===== config.mk =====
export PLATFORM = asap7
export DESIGN_NAME = aud_record_ctrl
export DESIGN_NICKNAME = d
export VERILOG_FILES = /design/src/rtl/aud_pkg.sv /design/src/rtl/i2s_rx_shift.sv /design/src/rtl/aud_record_ctrl.sv
export SDC_FILE = /design/constraint.sdc
export NUM_CORES = 1
export LEC_CHECK = 0
export BUFFER_PORTS_ARGS = -buffer_cell BUFx2_ASAP7_75t_R
export CAP_MARGIN = 20
export CORE_AREA = 1 1 10.8 11
export CORNER = BC
export DETAILED_ROUTE_END_ITERATION = 7
export DIE_AREA = 0 0 11.8 12
export PLACE_DENSITY = 0.81
export SLEW_MARGIN = 20
export SYNTH_ARGS = -nofsm -noshare
export SYNTH_HDL_FRONTEND = slang
export SYNTH_SLANG_ARGS = --single-unit

===== constraint.sdc =====
# times in ps, capacitances in fF
create_clock -name i_clk -period 580 [get_ports i_clk]
set_input_delay 87 -clock i_clk [delete_from_list [all_inputs] [get_ports i_clk]]
set_output_delay 87 -clock i_clk [all_outputs]
set_load 1 [all_outputs]

===== src/rtl/aud_pkg.sv =====
// Shared types and constants for the audio record path.
package aud_pkg;

  localparam int SAMPLE_W   = 16;
  localparam int ADDR_W_DEF = 20;

  // Recorder states. WAIT, SHIFT and WRITE are the "busy" states.
  typedef enum logic [2:0] {
    IDLE,
    WAIT,
    SHIFT,
    WRITE,
    PAUSE
  } rec_state_t;

endpackage


===== src/rtl/i2s_rx_shift.sv =====
// Left-channel I2S deserializer: LRCK fall detector, bit counter and
// MSB-first shift register. While arm is high, one bit is taken per clock.
// When arm is low, the counter is cleared, so a dropped partial sample never
// leaks into the next one. valid/sample are combinational: they mark the
// edge that captures the 16th bit, so the caller can register the finished
// sample on that same edge.
module i2s_rx_shift
  import aud_pkg::*;
(
  input  logic                clk,
  input  logic                rst_n,
  input  logic                arm,
  input  logic                lrck,
  input  logic                din,
  output logic                fall,
  output logic                valid,
  output logic [SAMPLE_W-1:0] sample
);

  logic                prev_lrck;
  logic [3:0]          bitcnt;
  logic [SAMPLE_W-1:0] sreg;

  // Track LRCK history; shift and count only while armed.
  always_ff @(posedge clk or negedge rst_n) begin
    if (!rst_n) begin
      prev_lrck <= 1'b0;
      bitcnt    <= 4'd0;
      sreg      <= '0;
    end else begin
      prev_lrck <= lrck;
      if (arm) begin
        sreg   <= {sreg[SAMPLE_W-2:0], din};
        bitcnt <= bitcnt + 4'd1;
      end else begin
        bitcnt <= 4'd0;
      end
    end
  end

  // The fall cycle is the I2S delay slot; the first data bit follows it.
  assign fall   = prev_lrck & ~lrck;
  assign valid  = arm && (bitcnt == 4'd15);
  assign sample = {sreg[SAMPLE_W-2:0], din};

endmodule


===== src/rtl/aud_record_ctrl.sv =====
// Record controller: captures left-channel I2S samples and writes them to
// SRAM from address 0 upward. It reports how many samples are valid, and
// whether the recording stopped because the last address was written.
// Handshake: o_sram_we is a single-cycle strobe. o_sram_addr and o_sram_data
// are valid in the same cycle. The arbiter takes the write with no
// back-pressure.
module aud_record_ctrl
  import aud_pkg::*;
#(
  parameter int                ADDR_W   = ADDR_W_DEF,
  parameter logic [ADDR_W-1:0] MAX_ADDR = {ADDR_W{1'b1}}
) (
  input  logic                i_clk,
  input  logic                i_rst_n,
  input  logic                i_start,
  input  logic                i_pause,
  input  logic                i_stop,
  input  logic                i_adclrck,
  input  logic                i_adcdat,
  output logic [ADDR_W-1:0]   o_sram_addr,
  output logic [SAMPLE_W-1:0] o_sram_data,
  output logic                o_sram_we,
  output logic [ADDR_W-1:0]   o_rec_len,
  output logic                o_busy,
  output logic                o_full
);

  rec_state_t          state;
  logic [ADDR_W-1:0]   addr;
  logic [ADDR_W-1:0]   len_next;
  logic                arm;
  logic                fall;
  logic                valid;
  logic [SAMPLE_W-1:0] sample;

  assign arm = (state == SHIFT);

  i2s_rx_shift u_rx (
    .clk    (i_clk),
    .rst_n  (i_rst_n),
    .arm    (arm),
    .lrck   (i_adclrck),
    .din    (i_adcdat),
    .fall   (fall),
    .valid  (valid),
    .sample (sample)
  );

  // Length after this write. It is clamped so a full 2^ADDR_W recording
  // never reads back as zero.
  assign len_next = (addr == {ADDR_W{1'b1}}) ? addr : addr + ADDR_W'(1);

  assign o_busy = (state == WAIT) || (state == SHIFT) || (state == WRITE);

  // Recorder FSM with address pointer, length and registered SRAM outputs.
  always_ff @(posedge i_clk or negedge i_rst_n) begin
    if (!i_rst_n) begin
      state       <= IDLE;
      addr        <= '0;
      o_sram_addr <= '0;
      o_sram_data <= '0;
      o_sram_we   <= 1'b0;
      o_rec_len   <= '0;
      o_full      <= 1'b0;
    end else begin
      o_sram_we <= 1'b0;
      case (state)
        IDLE: begin
          if (i_start) begin
            addr      <= '0;
            o_rec_len <= '0;
            o_full    <= 1'b0;
            state     <= WAIT;
          end
        end
        WAIT: begin
          if (i_stop)       state <= IDLE;
          else if (i_pause) state <= PAUSE;
          else if (fall)    state <= SHIFT;
        end
        SHIFT: begin
          if (i_stop) begin
            state <= IDLE;
          end else if (i_pause) begin
            state <= PAUSE;
          end else if (valid) begin
            state       <= WRITE;
            o_sram_we   <= 1'b1;
            o_sram_addr <= addr;
            o_sram_data <= sample;
          end
        end
        WRITE: begin
          // The write always completes. Commands take effect after it.
          o_rec_len <= len_next;
          if (addr == MAX_ADDR) begin
            o_full <= 1'b1;
            state  <= IDLE;
          end else begin
            addr <= addr + ADDR_W'(1);
            if (i_stop)       state <= IDLE;
            else if (i_pause) state <= PAUSE;
            else              state <= WAIT;
          end
        end
        PAUSE: begin
          if (i_stop)       state <= IDLE;
          else if (i_start) state <= WAIT;
        end
        default: state <= IDLE;
      endcase
    end
  end

endmodule


* Yosys cells after proc, flatten, opt, wreduce, memory -nomap -nowiden
Index checks and enable logic that the tools add are counted.
** Storage, ports and cells
- Logic and storage cells :: 58
- Bits in writable memories :: 0
- Output and inout bits :: 59
- Memory bits (read-only) :: 0
- Memories :: 0
- Input port bits :: 7
- Bits in latches :: 0
- Register bits :: 81
** Cells by class
- Reduce and logical (&&, ||, !) cells :: 9
- Bitwise gates (word level) :: 4
- Magnitude comparators :: 0
- Eq/ne operators :: 11
- Multiplexer cells :: 23
- Shift operators :: 0
- Multipliers :: 0
- Divide/modulo/power cells :: 0
- Add/subtract/negate cells :: 2
** Operator list (count)
- $mux W20 :: 2
- $pmux W20 S2 :: 1
- $mux W3 :: 11
- $add A20 B1 Y20 const B :: 1
- $eq A20 B20 Y1 const B :: 1
- $pmux W3 S5 :: 1
- $ne A4 B4 Y1 const B :: 2
- $eq A3 B2 Y1 const B :: 2
- $mux W1 :: 6
- $ne A2 B2 Y1 const B :: 3
- $reduce_and A3 Y1 :: 2
- $add A4 B1 Y4 const B :: 1
- $eq A4 B4 Y1 const B :: 1
- $mux W4 :: 1
- $reduce_and A4 Y1 :: 1
- $eq A3 B1 Y1 const B :: 1
- $eq A3 B3 Y1 const B :: 1
- $logic_not A3 Y1 :: 1
- $not A1 Y1 :: 3
- $logic_or A1 B1 Y1 :: 2
- $pmux W1 S2 :: 1
- $reduce_and A2 Y1 :: 1
- $reduce_bool A2 Y1 :: 1
- $and A1 B1 Y1 :: 1
- $logic_and A1 B1 Y1 :: 1

* Logic depth before layout (Yosys ltp)
- Depth in word-level cells :: 6
- Depth in mapped cells :: 8
- Gate-level depth less buffers :: 6

* Modules after synthesis
Synthesis repeated with hierarchy kept, for this count alone.
** Unflattened totals
- Cell total of the unflattened synthesis :: 393
- Area total of the unflattened synthesis :: 56.949 sq um
** Modules (own cells, without submodules)
- aud_record_ctrl :: area an instance 44.104 sq um, sequential area each 23.124 sq um, instances 1, cells each 310
- i2s_rx_shift :: area an instance 12.845 sq um, sequential area each 7.582 sq um, instances 1, cells each 83

* Worst setup path before layout
OpenSTA, ideal clock, no wires.
- Path type :: input-to-reg
- Start :: in i_start
- End :: reg addr[6]
- Data required time :: 565.2 ps
- Arrival time :: 215.8 ps
- Slack :: 349.4 ps
- Path buffers :: 2
- Stages on the path :: 7
- Library setup time :: 14.8 ps
- Path through :: AND4x1 BUFx2 OR2x2 OA221x2 BUFx6f AO21x1 AND3x2
** On the way
- Cells in the longest elaborated chain, start to end :: 2
** Ends and longest elaborated chain
- start, declared :: RTL line aud_record_ctrl.sv:15 : input logic i_start,
- $ne A2 B2 Y1 (no line)
- $reduce_and A3 Y1 (no line)
- end signal, assigned :: RTL line aud_record_ctrl.sv:100 : addr <= addr + ADDR_W'(1);
- end, declared :: RTL line aud_record_ctrl.sv:29 : logic [ADDR_W-1:0] addr;
Every way passes these cells.
A chain may end at the register's enable or synchronous reset.

* Worst setup path after layout
- Start :: reg state[2]
- End :: reg o_sram_data[13]
** On the way
- Cells in the longest elaborated chain, start to end :: 3
** Ends and longest elaborated chain
- start, declared :: RTL line aud_record_ctrl.sv:28 : rec_state_t state;
- start signal, assigned :: RTL line aud_record_ctrl.sv:58 : state <= IDLE;
- start signal, assigned :: RTL line aud_record_ctrl.sv:73 : state <= WAIT;
- start signal, assigned :: RTL line aud_record_ctrl.sv:77 : if (i_stop) state <= IDLE;
- $eq A3 B2 Y1 (*) :: RTL line aud_record_ctrl.sv:36, aud_record_ctrl.sv:67
- $logic_and A1 B1 Y1 :: RTL line i2s_rx_shift.sv:43 : assign valid = arm && (bitcnt == 4'd15);
- $reduce_and A4 Y1 (no line) (*)
- end signal, assigned :: RTL line aud_record_ctrl.sv:90 : o_sram_data <= sample;
- end, declared :: RTL line aud_record_ctrl.sv:21 : output logic [SAMPLE_W-1:0] o_sram_data,
Mark *: on every way between the ends. The rest lies on a longest branch, timed or not.

==> impl_results.md <==
* Outcome: finished clean
* Crit path max-delay family: simple AND/OR/NAND/NOR gates
* First-pass detailed-route iteration total at 3
* Least-Margin Pin Slew at 247.2 ps
* Ratio of cells with drive above 1 in the final layout at 32.82%
* PwrDens at 6632 nW/um^2
* PortBufs at 65
* CTS Hold Buffers Added at 0
* Initial Utilization at 59.10%
* # diodes at 0
* Sequential share of power at 51.2%
* Reg clk slew, reported paths at 27 ps
* Syn avg cell area at 0.1485 um^2
* Worst EP required at slightly above 600 ps
* Comb power frac at 23.3%
* Post-synthesis cell count at around 380
* P&R area growth vs syn at 18.64%
* Period utilization at roughly 64%
* # rows at 36
* Sequential fraction of the synthesis area at 54.69%
* Setup Crit Path Kind: flop to flop
* Post-route minimum period at 369.0 ps
* Largest net degree at the start of global routing at 73
* Die X at approximately 12 um
* Clk sink count at roughly 80
* Area of the core at 95.00 um^2
* Int Pwr at 281.5 uW
* Final setup TNS at 0 ps
* Setup Fix Bufs, Post-CTS at 0
* Most frequent cells in the layout: DFFASRHQNx1, TIEHIx1, BUFx2, INVx1, NAND2x1
* NumNets Final at 526
* Layout Skew at roughly 4.7 ps
* Worst-skew pair later-pin latency at about 47 ps
* Distinct cell type count after synthesis at 31
* Cell Area, Synth at 56.15 um^2
* Final Hold Fails at 0
* Critical path, cell by cell: INVx1 -> OR3x1 -> OR4x1 -> INVx2 -> OA21x2
* IO Pins at 66
* Hold WC Path Type: input pin to flop
* Ys Warns at 1
* Area leader, netlist: DFFASRHQNx1
* WL final at roughly 930 um
* Final setup violating endpoints at 0
* Worst path depth at 5
* Clk buf depth at 2
* Avg WL per Cell at 1.555 um
* DRT iter0 DRCs at between 100 and 150
* Grt ovf at 0
* Synth area leaders: DFFASRHQNx1, OA21x2, NAND2x1, INVx1, AND2x2
* Root Buffer Master: BUFx2
* Worst path slowest cell: INVx2
* Total die area at 141.6 um^2
* DR vias/cell at 6.163
* Routed via count at about 3,700
* Slew Viols, Final at 0
* Maximum vdd drop at 2.329 mV
* Sw power at around 160 uW
* Worst path bufs/invs at 2
* CTS H-Tree Depth at 3
* Post-DP HPWL at 691.2 um
* CP Launch Type: flop
* Number of global-route vias before repair at 3,496
* Synth Flop Type: DFFASRHQNx1
* Crit-path max FO at 72
* Relative slew slack at 22.74%
* Max stage delay on crit path at 85 ps
* Global Route Usage Sum at 8.348%
* Ys async rst share at 100.0%
* Antenna-violating nets left at 0
* RSZ-0062 raised after global routing: false
* Post-synth top area share at 54.69%
* DRC viols at 0
* Leak pwr at 0.03113 uW
* Switching share of power at between 30% and 40%
* Routability Congestion at 0.5590
* Max Cap Violations at 0
* Hold-critical path depth at 1
* Setup crit end kind: flop
* Critical Path AT at 402 ps
* R2R cell count at 5
* CTS tree: done
* Total CTS buffers at 9
* Die Height at 12 um
* Resize count post-CTS at 0
* Global-route wire length before repair at approximately 1600 um
* Clk network pwr share at between 20% and 30%
* Max frequency at 2.710 GHz
* Seq cells post-synth at 81
* Final core utilization at 70.12%
## routing by layer
metal,global-route usage (%),share of wire (%),wire length [um]
M7,0,0,0
M6,0,0,0
M5,3.168,4.3,40
M4,2.460,11,98
M3,16.49,49,457
M2,19.14,36,331
## stage by stage
stage | total power (uW) | area [um^2] | setup slack, ps | std cells | hold slack, ps
6_report | 441.8 | 66.62 | 211.0 | 596 | 37.23
5_1_grt | 457.7 | 66.62 | 206.9 | 596 | 33.48
4_1_cts | 443.8 | 66.62 | 226.5 | 596 | 36.18
3_5_place_dp | 334.7 | 65.26 | 230.6 | 580 | 40.29
3_3_place_gp | 331.4 | 65.26 | 237.9 | 580 | 39.44
2_1_floorplan | 311.0 | 59.65 | 349.4 | 458 | 38.23
## synth_stat cells (3+ instances only)
library cell	instances
OR4x1	8
AND3x1	11
OAI21x1	6
OA21x2	42
AND3x2	5
XNOR2x2	4
INVx1	68
BUFx2	14
NOR2x1	8
OR3x1	8
AND4x1	3
AOI21x1	17
DFFASRHQNx1	81
AO21x1	12
OR2x2	4
OR5x1	4
AND2x2	24
NAND2x1	43
## power groups by stage
stage / Combinational (uW) / Sequential, uW / Clock, uW
2_1_floorplan: 84.9 / 226 / 0
3_3_place_gp: 101 / 230 / 0
3_5_place_dp: 103 / 232 / 0
4_1_cts: 104 / 226 / 114
5_1_grt: 109 / 229 / 120
6_report: 103 / 226 / 112
## final timing paths
kind / startpoint / endpoint / slack (ps)
max: state[2] / o_sram_data[13] / 211
min: i_adclrck / u_rx.prev_lrck / 37
max reg2reg: state[2] / o_sram_data[13] / 211
min reg2reg: o_full / o_full / 40
max in group asynchronous: i_rst_n / u_rx.sreg[10] / 434
min in group asynchronous: i_rst_n / addr[13] / 47
## area by class of cell
cell class	instances	area, um^2
clock buffers	12	1.035
clock inverters	4	0.3208
fillers	526	28.39
inverters	69	3.033
multi-input cells	211	21.05
flip-flops and latches	81	30.71
well taps	72	2.100
tie cells	81	3.543
repair buffers	66	4.826
## logic make-up after synthesis
| group | after synthesis | synth area share (%) |
|---|---|---|
| other cells | 1 | 0.07790 |
| flops | 81 | 54.69 |
| xor+xnor | 6 | 1.714 |
| simple gates | 122 | 19.94 |
| compound gates | 83 | 15.84 |
| buf+inv | 85 | 7.738 |
## sequential cells by signal, indices dropped and copies added, names as in the netlist
signal and flops:
o_sram_addr 20, u_rx.bitcnt 4, u_rx.prev_lrck 1, u_rx.sreg 15, state 3, o_full 1, o_sram_we 1, addr 20
o_sram_data 16
(Power assumes the default switching activity.)
